The PDK used here is IHP SG13G2 with a modified .lib file: the timing, capacitance and power values were changed, while the .lef, .gds and wire RC files are unchanged. All results below are for the modified .lib, and differ from what the original PDK gives.

`config.mk`:
```
export PLATFORM = ihp-sg13g2
export DESIGN_NAME = time_display_scan
export DESIGN_NICKNAME = d
export VERILOG_FILES = /design/src/rtl/time_display_scan.sv
export SDC_FILE = /design/constraint.sdc
export NUM_CORES = 1
export LEC_CHECK = 0
export BUFFER_PORTS_ARGS = -buffer_cell sg13g2_buf_1
export CAP_MARGIN = 10
export CORE_MARGIN = 22
export CORE_UTILIZATION = 25
export CTS_BUF_LIST = sg13g2_buf_4 sg13g2_buf_8
export CTS_CLUSTER_DIAMETER = 100
export CTS_CLUSTER_SIZE = 8
export DETAILED_ROUTE_END_ITERATION = 8
export GPL_TIMING_DRIVEN = 0
export LIB_FILES = /design/modified/sg13g2_stdcell_typ_1p20V_25C.lib
export PLACE_DENSITY_LB_ADDON = 0.25
export SYNTH_ARGS = -nofsm -noshare
export SYNTH_HDL_FRONTEND = slang
export SYNTH_SLANG_ARGS = --single-unit
```
`constraint.sdc`:
```
create_clock -name Clk -period 2 [get_ports Clk]
set_input_delay 0.1 -clock Clk [delete_from_list [all_inputs] [get_ports Clk]]
set_output_delay 0.1 -clock Clk [all_outputs]
set_load 0.02 [all_outputs]
```
`src/rtl/time_display_scan.sv`:
```
// time_display_scan
//   Captures a binary hh:mm:ss time and converts it to six BCD digits by
//   repeated subtraction of ten.  The digits are then shown on a
//   time-multiplexed 7-segment display.
//
//   Build option: define TWELVE_HOUR_EN for a 12-hour display with a PM flag.
//   When the macro is undefined, the display shows 24-hour time and pm is 0.
//
//   Ports
//     Clk        system clock; all state updates on the rising edge
//     reset      synchronous, active-high reset
//     seconds    binary seconds, 0-59
//     minutes    binary minutes, 0-59
//     hours      binary hours, 0-23
//     sample_req request to capture and convert the current time
//     blank      forces every digit enable low
//     busy       high while a capture is being converted
//     done       one-cycle pulse when new digits reach the display registers
//     range_err  one-cycle pulse when a capture is rejected as out of range
//     seg        active-high segments {g,f,e,d,c,b,a} of the enabled digit
//     dig_en     one-hot digit enable; bit0 = seconds ones, bit5 = hours tens
//     pm         PM indicator (12-hour build only)
module time_display_scan #(
  parameter int SCAN_DIV = 1000
) (
  input  logic       Clk,
  input  logic       reset,
  input  logic [5:0] seconds,
  input  logic [5:0] minutes,
  input  logic [5:0] hours,
  input  logic       sample_req,
  input  logic       blank,
  output logic       busy,
  output logic       done,
  output logic       range_err,
  output logic [6:0] seg,
  output logic [5:0] dig_en,
  output logic       pm
);

  localparam int                PRE_W   = $clog2(SCAN_DIV);
  localparam logic [PRE_W-1:0] PRE_MAX = PRE_W'(SCAN_DIV - 1);

  typedef enum logic [1:0] {
    IDLE = 2'd0,
    CONV = 2'd1,
    LOAD = 2'd2
  } state_t;

  state_t           state_r, state_s;
  logic [5:0]       sec_rem_r, min_rem_r, hr_rem_r;
  logic [2:0]       sec_tens_r, min_tens_r, hr_tens_r;
  logic [3:0]       disp_r [6];
  logic [PRE_W-1:0] pre_r;
  logic [2:0]       idx_r;
  logic [3:0]       cur_digit_s;
  logic             legal_s, accept_s, reject_s, all_small_s;
`ifdef TWELVE_HOUR_EN
  logic             pm_cap_r;
`endif

  // Hour mapping applied at capture (identity in the 24-hour build)
  function automatic logic [5:0] map_hours(input logic [5:0] h);
    logic [5:0] r;
`ifdef TWELVE_HOUR_EN
    if (h == 6'd0) begin
      r = 6'd12;
    end else if (h > 6'd12) begin
      r = h - 6'd12;
    end else begin
      r = h;
    end
`else
    r = h;
`endif
    return r;
  endfunction

  // BCD to active-high {g,f,e,d,c,b,a}; non-decimal codes are dark
  function automatic logic [6:0] seg_decode(input logic [3:0] d);
    logic [6:0] s;
    case (d)
      4'd0:    s = 7'b0111111;
      4'd1:    s = 7'b0000110;
      4'd2:    s = 7'b1011011;
      4'd3:    s = 7'b1001111;
      4'd4:    s = 7'b1100110;
      4'd5:    s = 7'b1101101;
      4'd6:    s = 7'b1111101;
      4'd7:    s = 7'b0000111;
      4'd8:    s = 7'b1111111;
      4'd9:    s = 7'b1101111;
      default: s = 7'b0000000;
    endcase
    return s;
  endfunction

  // Legality is always judged on the raw hours input, before mapping
  assign legal_s     = (seconds <= 6'd59) && (minutes <= 6'd59) && (hours <= 6'd23);
  assign accept_s    = (state_r == IDLE) && sample_req && legal_s;
  assign reject_s    = (state_r == IDLE) && sample_req && !legal_s;
  assign all_small_s = (sec_rem_r < 6'd10) && (min_rem_r < 6'd10) && (hr_rem_r < 6'd10);

  // Next-state logic
  always_comb begin
    state_s = state_r;
    case (state_r)
      IDLE: begin
        if (accept_s) begin
          state_s = CONV;
        end else begin
          state_s = IDLE;
        end
      end
      CONV: begin
        if (all_small_s) begin
          state_s = LOAD;
        end else begin
          state_s = CONV;
        end
      end
      LOAD:    state_s = IDLE;
      default: state_s = IDLE;
    endcase
  end

  // State register and status flags; busy follows the CONV state
  always_ff @(posedge Clk) begin
    if (reset) begin
      state_r   <= IDLE;
      busy      <= 1'b0;
      done      <= 1'b0;
      range_err <= 1'b0;
    end else begin
      state_r   <= state_s;
      busy      <= (state_s == CONV);
      done      <= (state_r == LOAD);
      range_err <= reject_s;
    end
  end

  // Capture and subtract-by-ten conversion; all three fields step in parallel
  always_ff @(posedge Clk) begin
    if (reset) begin
      sec_rem_r  <= 6'd0;
      min_rem_r  <= 6'd0;
      hr_rem_r   <= 6'd0;
      sec_tens_r <= 3'd0;
      min_tens_r <= 3'd0;
      hr_tens_r  <= 3'd0;
`ifdef TWELVE_HOUR_EN
      pm_cap_r   <= 1'b0;
`endif
    end else if (accept_s) begin
      sec_rem_r  <= seconds;
      min_rem_r  <= minutes;
      hr_rem_r   <= map_hours(hours);
      sec_tens_r <= 3'd0;
      min_tens_r <= 3'd0;
      hr_tens_r  <= 3'd0;
`ifdef TWELVE_HOUR_EN
      pm_cap_r   <= (hours >= 6'd12);
`endif
    end else if ((state_r == CONV) && !all_small_s) begin
      if (sec_rem_r >= 6'd10) begin
        sec_rem_r  <= sec_rem_r - 6'd10;
        sec_tens_r <= sec_tens_r + 3'd1;
      end
      if (min_rem_r >= 6'd10) begin
        min_rem_r  <= min_rem_r - 6'd10;
        min_tens_r <= min_tens_r + 3'd1;
      end
      if (hr_rem_r >= 6'd10) begin
        hr_rem_r  <= hr_rem_r - 6'd10;
        hr_tens_r <= hr_tens_r + 3'd1;
      end
    end
  end

  // Display registers and PM flag change only on the LOAD edge
  always_ff @(posedge Clk) begin
    if (reset) begin
      for (int i = 0; i < 6; i++) begin
        disp_r[i] <= 4'd0;
      end
      pm <= 1'b0;
    end else if (state_r == LOAD) begin
      disp_r[0] <= sec_rem_r[3:0];
      disp_r[1] <= {1'b0, sec_tens_r};
      disp_r[2] <= min_rem_r[3:0];
      disp_r[3] <= {1'b0, min_tens_r};
      disp_r[4] <= hr_rem_r[3:0];
      disp_r[5] <= {1'b0, hr_tens_r};
`ifdef TWELVE_HOUR_EN
      pm        <= pm_cap_r;
`else
      pm        <= 1'b0;
`endif
    end
  end

  // Scan prescaler and digit index; both keep running while blanked
  always_ff @(posedge Clk) begin
    if (reset) begin
      pre_r <= '0;
      idx_r <= 3'd0;
    end else if (pre_r == PRE_MAX) begin
      pre_r <= '0;
      if (idx_r >= 3'd5) begin
        idx_r <= 3'd0;
      end else begin
        idx_r <= idx_r + 3'd1;
      end
    end else begin
      pre_r <= pre_r + PRE_W'(1);
    end
  end

  // Digit select; seg and dig_en both derive from idx_r so they switch together
  always_comb begin
    cur_digit_s = 4'd0;
    dig_en      = 6'b000000;
    case (idx_r)
      3'd0:    cur_digit_s = disp_r[0];
      3'd1:    cur_digit_s = disp_r[1];
      3'd2:    cur_digit_s = disp_r[2];
      3'd3:    cur_digit_s = disp_r[3];
      3'd4:    cur_digit_s = disp_r[4];
      3'd5:    cur_digit_s = disp_r[5];
      default: cur_digit_s = 4'd0;
    endcase
    if (blank) begin
      dig_en = 6'b000000;
    end else begin
      dig_en = 6'b000001 << idx_r;
    end
    seg = seg_decode(cur_digit_s);
  end

endmodule

```
`ihp-sg13g2_excerpts/config.mk`:
```
# Excerpt of ihp-sg13g2/config.mk
# A value set with ?= is a default, which the design's own settings replace.
export DONT_USE_CELLS += \
sg13g2_lgcp_1 \
sg13g2_sighold \
sg13g2_slgcp_1 \
sg13g2_dfrbp_2
export MIN_ROUTING_LAYER    ?= Metal2
export MAX_ROUTING_LAYER    ?= Metal5
```
`ihp-sg13g2_excerpts/tech.lef`:
```
# Excerpt of ihp-sg13g2/lef/sg13g2_tech.lef
LAYER Metal2
  TYPE ROUTING ;
  DIRECTION VERTICAL ;
  PITCH 0.48 ;
  WIDTH 0.20 ;
END Metal2
LAYER Metal3
  TYPE ROUTING ;
  DIRECTION HORIZONTAL ;
  PITCH 0.42 ;
  WIDTH 0.20 ;
END Metal3
LAYER Metal4
  TYPE ROUTING ;
  DIRECTION VERTICAL ;
  PITCH 0.48 ;
  WIDTH 0.20 ;
END Metal4
LAYER Metal5
  TYPE ROUTING ;
  DIRECTION HORIZONTAL ;
  PITCH 0.42 ;
  WIDTH 0.20 ;
END Metal5
# Excerpt of ihp-sg13g2/lef/sg13g2_stdcell.lef
SITE CoreSite
  CLASS CORE ;
  SIZE 0.48 BY 3.78 ;
END CoreSite
```
`ihp-sg13g2_excerpts/setRC.tcl`:
```
# Excerpt of ihp-sg13g2/setRC.tcl
# Resistance in kohm and capacitance in pF, per um of wire. Final timing uses extracted values instead.
set_layer_rc -layer Metal2 -resistance 2.53519E-03 -capacitance 1.69121E-04
set_layer_rc -layer Metal3 -resistance 1.54329E-03 -capacitance 1.82832E-04
set_layer_rc -layer Metal4 -resistance 6.31424E-04 -capacitance 1.66454E-04
set_layer_rc -layer Metal5 -resistance 6.84051E-04 -capacitance 8.57431E-05
set_wire_rc -signal -resistance 2.07259E-03 -capacitance 1.73072E-04
set_wire_rc -clock -resistance 2.48603E-03 -capacitance 1.44812E-04
```
`ihp-sg13g2_excerpts/modified/cells.lib`:
```
/* modified .lib: these are not the original PDK's values */
/* Excerpt of the modified library that the flow read. It holds, for a selection of cell families,
   the type with the most total area after synthesis (run 1). Some cells of the worst setup path
   after synthesis (run 1) are included. Some of that path's arcs have their delay table, with only
   the index points near the path's slews and loads. Of an arc's conditions, only those that set its
   delay on the path are kept. The other tables are samples, cut to their first index points. Other
   cells, attributes and tables are omitted. */
/* /design/modified/sg13g2_stdcell_typ_1p20V_25C.lib (modified) */
library (sg13g2_stdcell_typ_1p20V_25C) {
  delay_model : table_lookup;
  capacitive_load_unit (1,pf);
  leakage_power_unit : "1pW";
  time_unit : "1ns";
  voltage_unit : "1V";
  nom_voltage : 1.2;
  power_lut_template (POWER_7x7ds1) {
    variable_1 : input_transition_time;
    variable_2 : total_output_net_capacitance;
  }
  lu_table_template (TIMING_DELAY_7x7ds1) {
    variable_1 : input_net_transition;
    variable_2 : total_output_net_capacitance;
  }
  power_lut_template (passive_POWER_7x1ds1) {
    variable_1 : input_transition_time;
  }
  cell (sg13g2_a221oi_1) {
    area : 14.5152;
    pin (Y) {
      direction : "output";
      function : "!((A1*A2)+(B1*B2)+C1)";
      max_capacitance : 0.3;
      timing () {
        related_pin : "A2";
        timing_sense : negative_unate;
        timing_type : combinational;
        when : "(A1 * B1 * !B2 * !C1)";
        cell_rise (TIMING_DELAY_7x7ds1) {
          index_1 ("0.0186, 0.0966");
          index_2 ("0.001, 0.0234, 0.039");
          values ( \
            "0.154207, 0.413763, 0.592162", \
            "0.193554, 0.454744, 0.633412" \
          );
        }
      }
    }
    pin (A1) {
      direction : "input";
      capacitance : 0.00290722;
    }
    pin (A2) {
      direction : "input";
      capacitance : 0.00294242;
    }
    pin (B1) {
      direction : "input";
      capacitance : 0.00286604;
    }
    pin (B2) {
      direction : "input";
      capacitance : 0.00296018;
    }
    pin (C1) {
      direction : "input";
      capacitance : 0.00279878;
    }
  }
  cell (sg13g2_a22oi_1) {
    area : 10.8486;
    cell_leakage_power : 219.407;
    pin (Y) {
      direction : "output";
      function : "!((A1*A2)+(B1*B2))";
      max_capacitance : 0.3;
      internal_power () {
        related_pin : "B2";
        rise_power (POWER_7x7ds1) {
          index_1 ("0.0186, 0.0966, 0.174");
          index_2 ("0.001, 0.0234, 0.039");
          values ( \
            "0.00197188, 0.00215808, 0.00214909", \
            "0.00177009, 0.00198577, 0.00203181", \
            "0.00181002, 0.00197098, 0.00196448" \
          );
        }
      }
    }
    pin (A1) {
      direction : "input";
      capacitance : 0.00304154;
    }
    pin (A2) {
      direction : "input";
      capacitance : 0.00303378;
    }
    pin (B1) {
      direction : "input";
      capacitance : 0.00297711;
    }
    pin (B2) {
      direction : "input";
      capacitance : 0.00295508;
    }
  }
  cell (sg13g2_and3_1) {
    area : 12.7008;
    cell_leakage_power : 120.263;
    pin (X) {
      direction : "output";
      function : "(A*B*C)";
      max_capacitance : 0.3;
      timing () {
        related_pin : "A";
        timing_sense : positive_unate;
        timing_type : combinational;
        cell_rise (TIMING_DELAY_7x7ds1) {
          index_1 ("0.0186, 0.0966, 0.174");
          index_2 ("0.001, 0.0234, 0.039");
          values ( \
            "0.0674253, 0.124131, 0.157103", \
            "0.091275, 0.148363, 0.181552", \
            "0.108637, 0.166877, 0.200081" \
          );
        }
      }
    }
    pin (A) {
      direction : "input";
      capacitance : 0.00314429;
    }
    pin (B) {
      direction : "input";
      capacitance : 0.00311787;
    }
    pin (C) {
      direction : "input";
      capacitance : 0.00312788;
    }
  }
  cell (sg13g2_buf_1) {
    area : 7.2576;
    cell_leakage_power : 146.722;
    pin (X) {
      direction : "output";
      function : "A";
      max_capacitance : 0.3;
    }
    pin (A) {
      direction : "input";
      capacitance : 0.00276134;
    }
  }
  cell (sg13g2_buf_8) {
    area : 23.5872;
    pin (X) {
      direction : "output";
      function : "A";
      max_capacitance : 2.4;
      timing () {
        related_pin : "A";
        timing_sense : positive_unate;
        timing_type : combinational;
        cell_rise (TIMING_DELAY_7x7ds1) {
          index_1 ("0.0186, 0.0966, 0.174");
          index_2 ("0.001, 0.1872, 0.312");
          values ( \
            "0.0726315, 0.167324, 0.224351", \
            "0.121782, 0.218004, 0.274837", \
            "0.153759, 0.252533, 0.309244" \
          );
        }
      }
    }
    pin (A) {
      direction : "input";
      capacitance : 0.0104503;
    }
  }
  cell (sg13g2_dfrbpq_1) {
    area : 48.9888;
    cell_leakage_power : 607.514;
    pin (Q) {
      direction : "output";
      function : "IQ";
      max_capacitance : 0.3;
      timing () {
        related_pin : "CLK";
        timing_sense : non_unate;
        timing_type : rising_edge;
        cell_rise (TIMING_DELAY_7x7ds1) {
          index_1 ("0.0186, 0.0966");
          index_2 ("0.001, 0.0234");
          values ( \
            "0.204769, 0.290238", \
            "0.253987, 0.34021" \
          );
        }
      }
    }
    pin (CLK) {
      direction : "input";
      capacitance : 0.00271429;
      internal_power () {
        rise_power (passive_POWER_7x1ds1) {
          index_1 ("0.0186, 0.0966");
          values ( \
            "0.0123724, 0.0119398" \
          );
        }
      }
    }
    pin (D) {
      direction : "input";
      capacitance : 0.00139123;
    }
    pin (RESET_B) {
      direction : "input";
      capacitance : 0.00498493;
    }
    ff (IQ,IQN) {
      clear : "RESET_B'";
      clocked_on : "CLK";
      next_state : "D";
    }
  }
  cell (sg13g2_inv_1) {
    area : 5.4432;
    cell_leakage_power : 54.1828;
    pin (Y) {
      direction : "output";
      function : "!(A)";
      max_capacitance : 0.3;
      timing () {
        related_pin : "A";
        timing_sense : negative_unate;
        timing_type : combinational;
        cell_rise (TIMING_DELAY_7x7ds1) {
          index_1 ("0.0186, 0.0966, 0.174");
          index_2 ("0.001, 0.0234");
          values ( \
            "0.0224155, 0.0925376", \
            "0.0434184, 0.138843", \
            "0.0539106, 0.175523" \
          );
        }
      }
    }
    pin (A) {
      direction : "input";
      capacitance : 0.00260938;
    }
  }
  cell (sg13g2_mux2_1) {
    area : 18.144;
    cell_leakage_power : 403.996;
    pin (X) {
      direction : "output";
      function : "(!S*A0)+(S*A1)";
      max_capacitance : 0.3;
      timing () {
        related_pin : "S";
        timing_sense : negative_unate;
        timing_type : combinational;
        when : "(A0 * !A1)";
        cell_fall (TIMING_DELAY_7x7ds1) {
          index_1 ("0.0186, 0.0966");
          index_2 ("0.001, 0.0234");
          values ( \
            "0.16217, 0.23948", \
            "0.201231, 0.278456" \
          );
        }
      }
    }
    pin (A0) {
      direction : "input";
      capacitance : 0.00367033;
    }
    pin (A1) {
      direction : "input";
      capacitance : 0.00380769;
    }
    pin (S) {
      direction : "input";
      capacitance : 0.00666641;
    }
  }
  cell (sg13g2_nand2_1) {
    area : 7.2576;
    cell_leakage_power : 65.8089;
    pin (Y) {
      direction : "output";
      function : "!(A*B)";
      max_capacitance : 0.3;
      timing () {
        related_pin : "A";
        timing_sense : negative_unate;
        timing_type : combinational;
        cell_rise (TIMING_DELAY_7x7ds1) {
          index_1 ("0.0186, 0.0966, 0.174");
          index_2 ("0.001, 0.0234, 0.039");
          values ( \
            "0.0206734, 0.0790429, 0.118387", \
            "0.0397721, 0.117857, 0.158605", \
            "0.0493032, 0.14861, 0.194225" \
          );
        }
      }
    }
    pin (A) {
      direction : "input";
      capacitance : 0.00271277;
    }
    pin (B) {
      direction : "input";
      capacitance : 0.00279943;
    }
  }
  cell (sg13g2_nor2_1) {
    area : 7.2576;
    cell_leakage_power : 79.6066;
    pin (Y) {
      direction : "output";
      function : "!(A+B)";
      max_capacitance : 0.3;
      internal_power () {
        related_pin : "B";
        rise_power (POWER_7x7ds1) {
          index_1 ("0.0186, 0.0966");
          index_2 ("0.001, 0.0234, 0.039");
          values ( \
            "0.00178203, 0.00211535, 0.00211735", \
            "0.00171549, 0.00191327, 0.00194161" \
          );
        }
      }
    }
    pin (A) {
      direction : "input";
      capacitance : 0.00288865;
    }
    pin (B) {
      direction : "input";
      capacitance : 0.00277311;
    }
  }
  cell (sg13g2_nor4_1) {
    area : 10.8864;
    pin (Y) {
      direction : "output";
      function : "!(A+B+C+D)";
      max_capacitance : 0.3;
      timing () {
        related_pin : "D";
        timing_sense : negative_unate;
        timing_type : combinational;
        cell_rise (TIMING_DELAY_7x7ds1) {
          index_1 ("0.0186, 0.0966, 0.174");
          index_2 ("0.001, 0.0234");
          values ( \
            "0.0848261, 0.405414", \
            "0.113931, 0.43573", \
            "0.136537, 0.467982" \
          );
        }
      }
    }
    pin (A) {
      direction : "input";
      capacitance : 0.00283741;
    }
    pin (B) {
      direction : "input";
      capacitance : 0.00285285;
    }
    pin (C) {
      direction : "input";
      capacitance : 0.00282371;
    }
    pin (D) {
      direction : "input";
      capacitance : 0.00269096;
    }
  }
  cell (sg13g2_o21ai_1) {
    area : 9.072;
    cell_leakage_power : 112.71;
    pin (Y) {
      direction : "output";
      function : "!((A1+A2)*B1)";
      max_capacitance : 0.3;
      timing () {
        related_pin : "A1";
        timing_sense : negative_unate;
        timing_type : combinational;
        cell_rise (TIMING_DELAY_7x7ds1) {
          index_1 ("0.0186, 0.0966, 0.174");
          index_2 ("0.001, 0.0234");
          values ( \
            "0.0554784, 0.18561", \
            "0.0791391, 0.212507", \
            "0.0945237, 0.235525" \
          );
        }
      }
    }
    pin (A1) {
      direction : "input";
      capacitance : 0.00401214;
    }
    pin (A2) {
      direction : "input";
      capacitance : 0.00397531;
    }
    pin (B1) {
      direction : "input";
      capacitance : 0.00381946;
    }
  }
  cell (sg13g2_or4_1) {
    area : 14.5152;
    cell_leakage_power : 109.216;
    pin (X) {
      direction : "output";
      function : "(A+B+C+D)";
      max_capacitance : 0.3;
      timing () {
        related_pin : "A";
        timing_sense : positive_unate;
        timing_type : combinational;
        cell_rise (TIMING_DELAY_7x7ds1) {
          index_1 ("0.0186, 0.0966");
          index_2 ("0.001, 0.0234, 0.039");
          values ( \
            "0.0722785, 0.146794, 0.194072", \
            "0.118374, 0.192726, 0.24002" \
          );
        }
      }
    }
    pin (A) {
      direction : "input";
      capacitance : 0.0024067;
    }
    pin (B) {
      direction : "input";
      capacitance : 0.00232235;
    }
    pin (C) {
      direction : "input";
      capacitance : 0.00229188;
    }
    pin (D) {
      direction : "input";
      capacitance : 0.00221553;
    }
  }
  cell (sg13g2_tiehi) {
    area : 7.2576;
    cell_leakage_power : 53.4208;
    pin (L_HI) {
      direction : "output";
      function : "1";
    }
  }
  cell (sg13g2_xnor2_1) {
    area : 14.5152;
    cell_leakage_power : 319.418;
    pin (Y) {
      direction : "output";
      function : "!(A^B)";
      max_capacitance : 0.3;
      timing () {
        related_pin : "A";
        timing_sense : non_unate;
        timing_type : combinational;
        cell_rise (TIMING_DELAY_7x7ds1) {
          index_1 ("0.0186, 0.0966");
          index_2 ("0.001, 0.0234, 0.039");
          values ( \
            "0.042429, 0.145404, 0.215551", \
            "0.0639115, 0.170495, 0.240926" \
          );
        }
      }
    }
    pin (A) {
      direction : "input";
      capacitance : 0.00511583;
    }
    pin (B) {
      direction : "input";
      capacitance : 0.00463036;
    }
  }
}
```
Results with the modified .lib:
### Use of the excerpt's cells after synthesis (run 1)

Instances and area
* dfrbpq_1: count 65, area of all instances 3184.3 um^2
* a22oi_1: count 27, area of all instances 292.9 um^2
* nor2_1: count 39, area of all instances 283.0 um^2
* nand2_1: count 33, area of all instances 239.5 um^2
* o21ai_1: count 26, area of all instances 235.9 um^2
* xnor2_1: count 13, area of all instances 188.7 um^2
* mux2_1: count 9, area of all instances 163.3 um^2
* inv_1: count 27, area of all instances 147.0 um^2
* buf_1: count 13, area of all instances 94.3 um^2
* nor4_1: count 7, area of all instances 76.2 um^2
* and3_1: count 4, area of all instances 50.8 um^2
* buf_8: count 2, area of all instances 47.2 um^2
* or4_1: count 3, area of all instances 43.5 um^2
* a221oi_1: count 2, area of all instances 29.0 um^2
* tiehi: count 1, area of all instances 7.3 um^2
* other types (15): count 101, area of all instances 1003.4 um^2
* all cells: count 372, area of all instances 6086.3 um^2

### Worst setup path after synthesis (run 1), arc by arc

No wires, ideal clock.

* path kind: reg-to-output
* clock arrival at the launching flip-flop: 0.0000 ns

Arc by arc
* dfrbpq_1: arc CLK to Q, transitions rise to rise, input slew 0.0000 ns, fanout 1, load capacitance 0.0106 pF, cell delay 0.2297 ns
* buf_8: arc A to X, transitions rise to rise, input slew 0.0709 ns, fanout 10, load capacitance 0.0351 pF, cell delay 0.1231 ns
* mux2_1: arc S to X, transitions rise to fall, input slew 0.0430 ns, fanout 2, load capacitance 0.0063 pF, cell delay 0.1927 ns
* mux2_1: arc A0 to X, transitions fall to fall, input slew 0.0526 ns, fanout 1, load capacitance 0.0029 pF, cell delay 0.1372 ns
* a221oi_1: arc A2 to Y, transitions fall to rise, input slew 0.0416 ns, fanout 4, load capacitance 0.0132 pF, cell delay 0.3073 ns
* nor3_1: arc C to Y, transitions rise to fall, input slew 0.3017 ns, fanout 2, load capacitance 0.0055 pF, cell delay 0.1156 ns
* nor4_1: arc D to Y, transitions fall to rise, input slew 0.0885 ns, fanout 1, load capacitance 0.0200 pF, cell delay 0.3838 ns

* arrival time: 1.4894 ns
* data required time: 1.9000 ns
* setup slack: 0.4106 ns

Results with the modified .lib:
==> results.cfg, run 1 <==
[layout]
drive_above_1_share_pct = 10.5
finalNonFillerCells = 543
regArea_mm2 = 0.00319
multi_input_area_mm2 = 0.00260
antennaDiodeCount = 0
fillers = 1629
final_nets = 552
area_growth_pct = 28.8

[synth]
synth_flop_cell = dfrbpq_1
yosysWarnings = 1
syn_avg_cell_area_um2 = 16.4
synth_seq_area_share_pct = 52.3
syn_inst = 372
synth_area_mm2 = 0.00609
ys_types = 30
synth-seq-cells = 65

[routing]
viasPerCell = 5.37
antenna_left = 0
drt_first_pass_iters = 4
wl_per_cell_um = 23.0
drt-metal2-wl_um = 5960
remaining_drc_errors = 0
metal3WireLength_um = 6290
routed-wl-metal4_um = 210
drtIter0Drc = 102
wl_um = 12500
vias = 2917

[sta]
fin_skew_ps = 3.97
drv_slew = 0
finalSetupViolCount = 3
timing.final.crit_share_pct = 103
max_slew_margin_pct = 72.1
worst_slack_ps = -50.2
tightest_slew_ps = 699
period_minus_slack_ps = 2050
hold_viol = 0
fmax_mhz = 488
timing.hold.ws_ps = 14.6
rsz0062_at_grt = true
drv_fanout = 1

[critical_path]
worstReg2RegEnd = min_rem_r[2]$_SDFFE_PP0P_
path_buf_inv = 3
ff2ff_setup_slack_ps = 250
crit_type = flop to output pin
arrival_ps = 1950
critPathSlowestCell = dfrbpq_2
crit_path_end = seg[5]
cp.required_ps = 1900
crit_path_max_incr_delay_ps = 260
start_kind = flop
crit_path_start = idx_r[0]$_SDFFE_PP0P_
rr_worst_depth = 8
path_cells = buf_8 > mux2_2 > mux2_1 > a221oi_1 > buf_2 > nand2b_1 > a221oi_1 > buf_2
critPathMaxFanout = 7
cp_num_cells = 8
cp-end-kind = output pin
crit-reg2reg-launch = state_r[1]$_SDFF_PP0_
path_delay_family = buffers and inverters

[placed_design]
portBuffers = 37
dp_hpwl_um = 9650
place_worst_setup_slack_ps = -185
place_congestion = 0.529
numPlacedInstances = 491

[cts]
cts_max_level = 4
cts_made_buffers = 17
cts_sinks = 65
cts_max_path_buffers = 2
clk_latency_ps = 320
path_clk_slew_ps = 40
cts-root-buf = buf_8
cts_tree = done

[power]
pwr-share-clk_pct = 29.5
p_comb_share_pct = 5.7
p_int_mw = 2.61
p_sw_share_pct = 17.1
power.leakage_nw = 989
pwr-share-seq_pct = 64.8
powerDensity_mw_per_mm2 = 402
netSwitchingPower_mw = 0.537
ir_drop_uv = 5900

[min_path]
hold_class = input port to flop

[floorplanning]
die_x_um = 200
rows = 41
num_tap_cells = 0
die_area_mm2 = 0.0400
core_area_mm2 = 0.0241
io_pins = 39
initial_core_util_pct = 25.3
die_h_um = 200

[flow_run]
maxCapViolCount = 0

[global_routing]
antenna_found_initial = 0
grt_max_degree = 17
first_global_vias = 3016
grt_use_total_pct = 4.29
grt_pass1_wl_um = 19200
gr-total-overflow = 0

[status]
violations = max-fanout violations, negative setup slack
status = finished, violations left
-- how the worst min path moves through the flow --
stage	from	to	slack (ps)	depth (start not counted)
finish	minutes[1]	min_rem_r[1]$_SDFFE_PP0P_	10	3
global route	minutes[1]	min_rem_r[1]$_SDFFE_PP0P_	20	3
CTS	minutes[1]	min_rem_r[1]$_SDFFE_PP0P_	2	3
detailed placement	minutes[0]	min_rem_r[0]$_SDFFE_PP0P_	320	3
global placement	seconds[0]	sec_rem_r[0]$_SDFFE_PP0P_	320	3
floorplan	sample_req	range_err$_SDFF_PP0_	230	2
-- cell usage after synthesis, types with 2 or more instances --
cell | instances | area share, %
a221oi_1 | 2 | 0.48
buf_1 | 13 | 1.6
or2_1 | 2 | 0.30
or4_1 | 3 | 0.72
a21oi_1 | 24 | 3.6
nor2b_1 | 16 | 2.4
nor3_1 | 10 | 1.5
a22oi_1 | 27 | 4.8
nand2b_1 | 7 | 1.0
buf_8 | 2 | 0.78
nor4_1 | 7 | 1.3
nand3_1 | 11 | 1.6
and4_1 | 2 | 0.48
and3_1 | 4 | 0.83
inv_1 | 27 | 2.4
buf_2 | 5 | 0.75
nor2_1 | 39 | 4.7
mux2_1 | 9 | 2.7
dfrbpq_1 | 65 | 52
inv_2 | 2 | 0.24
o21ai_1 | 26 | 3.9
xnor2_1 | 13 | 3.1
nand2_1 | 33 | 3.9
nand4_1 | 4 | 0.72
xor2_1 | 11 | 2.6
and2_1 | 4 | 0.60
-- layer usage --
metal / GRT usage [%] / part of all wire (%)
Metal3: 7.92 / 50
Metal2: 9.36 / 48
Metal4: 0.0225 / 1.7
Metal5: 0 / 0.14
-- layout by cell type (no fill, tap or decap), types with 6 or more instances in the layout --
master	n
a21oi_1	21
a22oi_1	27
buf_1	65
buf_2	14
buf_8	23
dfrbpq_1	62
dlygate4sd3_1	7
inv_1	42
mux2_1	8
nand2_1	31
nand2b_1	7
nand3_1	11
nor2_1	39
nor2b_1	16
nor3_1	7
nor4_1	6
o21ai_1	26
tiehi	65
xnor2_1	13
xor2_1	11
-- registers in the layout, indices dropped and copies added, names as in the netlist --
register and cells:
hr_tens_r 3, pre_r 10, disp_r 21, idx_r 3, sec_rem_r 6, sec_tens_r 3, range_err 1, state_r 2
min_tens_r 3, hr_rem_r 6, done 1, min_rem_r 6
-- power groups by stage --
stage	Sequential [mW]	Clock, mW	Combinational (mW)
after floorplan	2.06	0	0.104
after global placement	2.06	0	0.147
after detailed placement	2.06	0	0.157
after CTS	2.04	0.957	0.173
after global routing	2.04	1.01	0.204
final	2.04	0.930	0.180
-- repair_timing --
item,4_1_cts,5_1_grt
gates cloned,0,0
gates resized for setup,24,18
endpoints found under the setup margin,7,8
pin swaps,5,8
endpoints found under the hold margin,7,0
setup buffers,8,6
hold buffers,7,0
-- kinds of logic after synthesis --
logic type | synth area share (%)
AO/OA/AOI/OAI | 12.7
XOR/XNOR | 5.72
buffers and inverters | 5.72
flip-flops | 52.3
multiplexers | 3.01
other | 0.238
AND/OR/NAND/NOR | 20.2
-- worst min-delay path, cell delays in order --
cell	delay, ps
buf_1	70
o21ai_1	70
a21oi_1	40
-- stage by stage --
step	instance area (µm²)	utilization, %	setup TNS (ps)	power, mW
2_1_floorplan	6550	-	0	2.16
3_3_place_gp	6820	28.3	0	2.21
3_5_place_dp	6950	28.8	-1060	2.22
4_1_cts	7700	31.9	-64.7	3.17
5_1_grt	7840	32.5	-739	3.26
6_report	7840	32.5	-85.6	3.15
-- area by class of cell --
cell class | count | area share, %
Sequential cell | 65 | 40.7
Multi-Input combinational cell | 256 | 33.2
Timing Repair Buffer | 76 | 9.58
Tie cell | 66 | 6.11
Clock buffer | 17 | 5.11
Buffer | 19 | 2.27
Inverter | 29 | 2.06
Clock inverter | 15 | 1.04
Note: power is estimated with default switching activity, not from simulation.
==> run 2, diff against run 1 <==
--- a/config.mk
+++ b/config.mk
@@ -8,7 +8,7 @@
 export BUFFER_PORTS_ARGS = -buffer_cell sg13g2_buf_1
 export CAP_MARGIN = 10
 export CORE_MARGIN = 22
-export CORE_UTILIZATION = 25
+export CORE_UTILIZATION = 45
 export CTS_BUF_LIST = sg13g2_buf_4 sg13g2_buf_8
 export CTS_CLUSTER_DIAMETER = 100
 export CTS_CLUSTER_SIZE = 8
@@ -16,6 +16,8 @@
 export GPL_TIMING_DRIVEN = 0
 export LIB_FILES = /design/modified/sg13g2_stdcell_typ_1p20V_25C.lib
 export PLACE_DENSITY_LB_ADDON = 0.25
+export SLEW_MARGIN = 15
 export SYNTH_ARGS = -nofsm -noshare
 export SYNTH_HDL_FRONTEND = slang
 export SYNTH_SLANG_ARGS = --single-unit
+export TNS_END_PERCENT = 30
Results with the modified .lib:
==> run 2 against run 1 <==
  * The flow still finishes with violations (max-fanout violations, negative setup slack)
  * Combinational power grew 4%
  * Utilization grew 28 points
  * Die area shrank 36%
  * Routed wire length shrank 7.1%
  * Largest power group unchanged
==> results.cfg, run 2 (synthesis gave the netlist of run 1 again) <==
[routing]
wl_per_cell_um = 21.0
viasPerCell = 5.42
routed-wl-metal4_um = 239
drtIter0Drc = 160
remaining_drc_errors = 0
vias = 2987
metal3WireLength_um = 4950
wl_um = 11600
drt-metal2-wl_um = 6390
antenna_left = 0
top_layer = Metal4
drt_first_pass_iters = 4

[layout]
largest_register = disp_r
antennaDiodeCount = 0
regArea_mm2 = 0.00319
layout_common_cells = tiehi, dfrbpq_1, buf_1
multi_input_area_mm2 = 0.00262
drive_above_1_share_pct = 10.9
fin_util_pct = 61.0
largest_reg_flops = 21
area_growth_pct = 32.0
design_area_mm2 = 0.00803
fillers = 690
top_regs = disp_r (21), pre_r (10)
final_nets = 560
final_common_cell = tiehi

[global_routing]
grt_use_total_pct = 6.45
first_global_vias = 3097
grt_pass1_wl_um = 19000
antenna_found_initial = 0
gr-total-overflow = 0
grt_max_degree = 17

[sta]
period_minus_slack_ps = 2130
worst_slack_ps = -134
finalSetupViolCount = 7
hold_viol = 0
tightest_slew_ps = 364
timing.hold.ws_ps = 69.0
fmax_mhz = 469
max_slew_margin_pct = 85.5
timing.final.crit_share_pct = 107
drv_fanout = 1
fin_skew_ps = 11.3
rsz0062_at_grt = true
drv_slew = 0

[cts]
cts-root-buf = buf_4
cts_made_buffers = 17
cts_tree = done
cts_max_level = 4
path_clk_slew_ps = 50
cts_sinks = 65
cts_max_path_buffers = 2
clk_latency_ps = 490

[floorplanning]
die_h_um = 160
die_x_um = 160
io_pins = 39
core_area_mm2 = 0.0132
rows = 30
die_area_mm2 = 0.0257
initial_core_util_pct = 46.2
num_tap_cells = 0

[critical_path]
cp.required_ps = 1900
rr_worst_depth = 7
cp-end-kind = output pin
start_kind = flop
critPathMaxFanout = 8
crit_type = flop to output pin
arrival_ps = 2030

[power]
powerDensity_mw_per_mm2 = 391
pwr-share-clk_pct = 29.3
netSwitchingPower_mw = 0.531
power.leakage_nw = 370
p_sw_share_pct = 16.9
pwr-share-seq_pct = 64.8
p_int_mw = 2.61
p_comb_share_pct = 5.9
ir_drop_uv = 4190

[flow_run]
maxCapViolCount = 0

[placed_design]
portBuffers = 37
postPlaceCellArea_mm2 = 0.00695
place_congestion = 0.539
dp_hpwl_um = 8640

[status]
violations = max-fanout violations, negative setup slack
status = finished, violations left

[min_path]
whs_path_depth = 5
hold_class = input port to flop
[run 2: changes by cell type in the layout (fill, tap and decap cells not counted), moves of 2 or more]
cell / delta
inv_1: -2
nor3_1: -2
buf_1: -4
dlygate4sd3_1: +13
nor3_2: +2
[run 2: timing repair]
| item | in CTS | in global routing |
|---|---|---|
| pin swaps | 8 | 9 |
| endpoints found under the hold margin | 19 | 0 |
| setup buffers | 6 | 3 |
| resized for setup | 34 | 11 |
| hold buffers | 20 | 0 |
| setup endpoints to repair | 7 | 8 |
[run 2: worst max-delay path: stages (launching register included)]
cell	delay, ps
dfrbpq_2	270
buf_8	120
buf_2	120
buf_4	160
inv_2	50
a221oi_1	190
buf_2	190
buf_1	110
o21ai_1	50
a22oi_1	110
buf_2	180
[run 2: final cells by class]
class | count | share of cell area, %
flip-flops and latches | 65 | 39.7
multi-input cells | 256 | 32.6
repair buffers | 84 | 11.3
tie cells | 66 | 5.96
clock buffers | 17 | 4.88
plain buffers | 19 | 2.39
inverters | 29 | 2.10
clock inverters | 15 | 1.02
[run 2: power groups by stage]
stage	Clock [mW]	Sequential [mW]	Combinational, mW
CTS	0.935	2.03	0.182
global route	0.991	2.04	0.208
finish	0.920	2.03	0.187
floorplan	0	2.06	0.104
global placement	0	2.06	0.142
detailed placement	0	2.06	0.152
[run 2: metal layers]
| layer | up-vias | track usage [%] |
|---|---|---|
| Metal1 | 1601 | - |
| Metal2 | 1324 | 16.4 |
| Metal3 | 62 | 10.1 |
| Metal4 | 0 | 0.0177 |
| Metal5 | - | 0 |
[run 2: final timing paths]
check / startpoint / endpoint / slack [ps]
setup / recovery: idx_r[1]$_SDFFE_PP0P_ / seg[1] / -130
setup reg to reg: state_r[0]$_SDFF_PP0_ / hr_rem_r[0]$_SDFFE_PP0P_ / 90
hold reg to reg: hr_rem_r[5]$_SDFFE_PP0P_ / hr_rem_r[5]$_SDFFE_PP0P_ / 370
hold / removal: hours[5] / range_err$_SDFF_PP0_ / 70
[run 2: metrics by stage]
stage               std cells  worst slack, ps  power, mW  setup TNS (ps)
floorplan                 436              411       2.16               0
global placement          473              294       2.20               0
detailed placement        491            -80.3       2.22            -132
CTS                       548             -141       3.15            -448
global route              551             -264       3.24           -1660
finish                    551             -134       3.14            -562
==> run 3, diff against run 2 <==
--- a/config.mk
+++ b/config.mk
@@ -13,7 +13,6 @@
 export CTS_CLUSTER_DIAMETER = 100
 export CTS_CLUSTER_SIZE = 8
 export DETAILED_ROUTE_END_ITERATION = 8
-export GPL_TIMING_DRIVEN = 0
 export LIB_FILES = /design/modified/sg13g2_stdcell_typ_1p20V_25C.lib
 export PLACE_DENSITY_LB_ADDON = 0.25
 export SLEW_MARGIN = 15
Results with the modified .lib:
==> run 3 against run 2 <==
  * The flow still finishes with violations (max-fanout violations, negative setup slack)
  * Die area unchanged
  * Final area decreased by 4.1%
  * Combinational power decreased by 13%
  * Worst setup slack improved by 22 ps
  * Critical endpoint is now seg[5]
  * Global-route usage decreased by 0.43 points
  * Largest power group unchanged
==> results.cfg, run 3 (synthesis gave the netlist of run 1 again) <==
[sta]
timing.hold.ws_ps = 39.6
timing.final.crit_share_pct = 106
rsz0062_at_grt = true
setup_tns_ps = -307
fmax_mhz = 473
period_minus_slack_ps = 2110
worst_slack_ps = -113
finalSetupViolCount = 5
max_slew_margin_pct = 77.7
drv_fanout = 1
fin_skew_ps = 4.15
drv_slew = 0
hold_viol = 0
tightest_slew_ps = 558

[global_routing]
gr-total-overflow = 0
grt_max_degree = 17
grt_pass1_wl_um = 17500
first_global_vias = 2936
grt_use_total_pct = 6.03
antenna_found_initial = 0

[placed_design]
numPlacedInstances = 476
portBuffers = 37
postPlaceCellArea_mm2 = 0.00682
place_congestion = 0.545
dp_hpwl_um = 8000

[min_path]
hold_class = input port to flop
whs_endpoint = range_err$_SDFF_PP0_
whs_path_depth = 5
hp-start = hours[5]

[routing]
remaining_drc_errors = 0
viasPerCell = 5.36
wl_per_cell_um = 20.1
vias = 2856
drtIter0Drc = 119
antenna_left = 0
drt_first_pass_iters = 4
wl_um = 10700

[layout]
final_common_cell = tiehi
drive_above_1_share_pct = 7.50
final_nets = 542
layout_common_cells = tiehi, dfrbpq_1, buf_1
fillers = 711
largest_register = disp_r
area_growth_pct = 26.6
design_area_mm2 = 0.00771
antennaDiodeCount = 0
largest_reg_flops = 21
top_regs = disp_r (21), pre_r (10)
finalNonFillerCells = 533

[floorplanning]
die_h_um = 160
core_area_mm2 = 0.0132
num_tap_cells = 0
die_x_um = 160
rows = 30
io_pins = 39
die_area_mm2 = 0.0257
initial_core_util_pct = 46.2

[power]
powerDensity_mw_per_mm2 = 405
finalPower_mw = 3.12
ir_drop_uv = 5660
power.leakage_nw = 379

[cts]
clk_latency_ps = 500
cts_made_buffers = 17
cts-root-buf = buf_4
cts_max_path_buffers = 2
path_clk_slew_ps = 50
cts_tree = done
cts_sinks = 65
cts_max_level = 4

[critical_path]
cp.required_ps = 1900
critPathSlowestCell = dfrbpq_2
worstReg2RegEnd = min_rem_r[2]$_SDFFE_PP0P_
rr_worst_depth = 5
cp-end-kind = output pin
crit_type = flop to output pin
crit_path_max_incr_delay_ps = 300
path_cells = mux2_1 > mux2_1 > a221oi_1 > buf_2 > nand2b_1 > a221oi_1 > buf_2
ff2ff_setup_slack_ps = 460
start_kind = flop
crit-reg2reg-launch = state_r[0]$_SDFF_PP0_
cp_num_cells = 7
critPathMaxFanout = 5
arrival_ps = 2010
path_delay_family = multiplexers
path_buf_inv = 2

[status]
violations = max-fanout violations, negative setup slack
status = finished, violations left

[flow_run]
maxCapViolCount = 0
run 3: stage by stage:
stage	setup slack [ps]	utilization [%]
CTS	-109	58.4
detailed placement	36.3	51.8
global route	-257	58.5
global placement	193	51.8
finish	-113	58.5
floorplan	411	-
run 3: metal layers:
layer | track usage [%] | routed length [µm]
Metal3 | 9.72 | 4690
Metal2 | 15.0 | 5870
Metal4 | 0 | 178
Metal5 | 0 | 0
run 3: how the worst max path moves through the flow:
stage / slack [ps] / startpoint / end
after global routing: -260 / idx_r[0]$_SDFFE_PP0P_ / seg[5]
after CTS: -110 / idx_r[0]$_SDFFE_PP0P_ / seg[5]
final: -110 / idx_r[0]$_SDFFE_PP0P_ / seg[5]
after global placement: 190 / idx_r[0]$_SDFFE_PP0P_ / seg[3]
after detailed placement: 40 / idx_r[0]$_SDFFE_PP0P_ / seg[3]
after floorplan: 410 / idx_r[0]$_SDFFE_PP0P_ / seg[3]
run 3: cell type report:
class,instances,area [µm²],share of cell area (%)
repair buffers,85,851,11.0
tie cells,66,479,6.21
clock buffers,17,392,5.08
inverters,29,161,2.10
clock inverters,15,81.6,1.06
flip-flops and latches,65,3190,41.4
multi-input cells,256,2550,33.1
run 3: worst register-to-register path, stage by stage (launching register included):
cell and delay [ps]:
dfrbpq_1 340, nand2b_1 210, a21oi_1 420, nor2b_1 240, xnor2_1 90, a21oi_1 90
run 3: what timing repair did:
item,in CTS,in global routing
hold buffers,18,0
gates resized for setup,16,2
pin swaps,5,0
setup endpoints to repair,8,7
endpoints found under the hold margin,18,0
setup buffers,7,0
run 3: power breakdown:
| part | internal, mW | switching (mW) |
|---|---|---|
| Sequential | 2.01 | 0.0249 |
| Clock | 0.521 | 0.404 |
| Combinational | 0.0685 | 0.0942 |
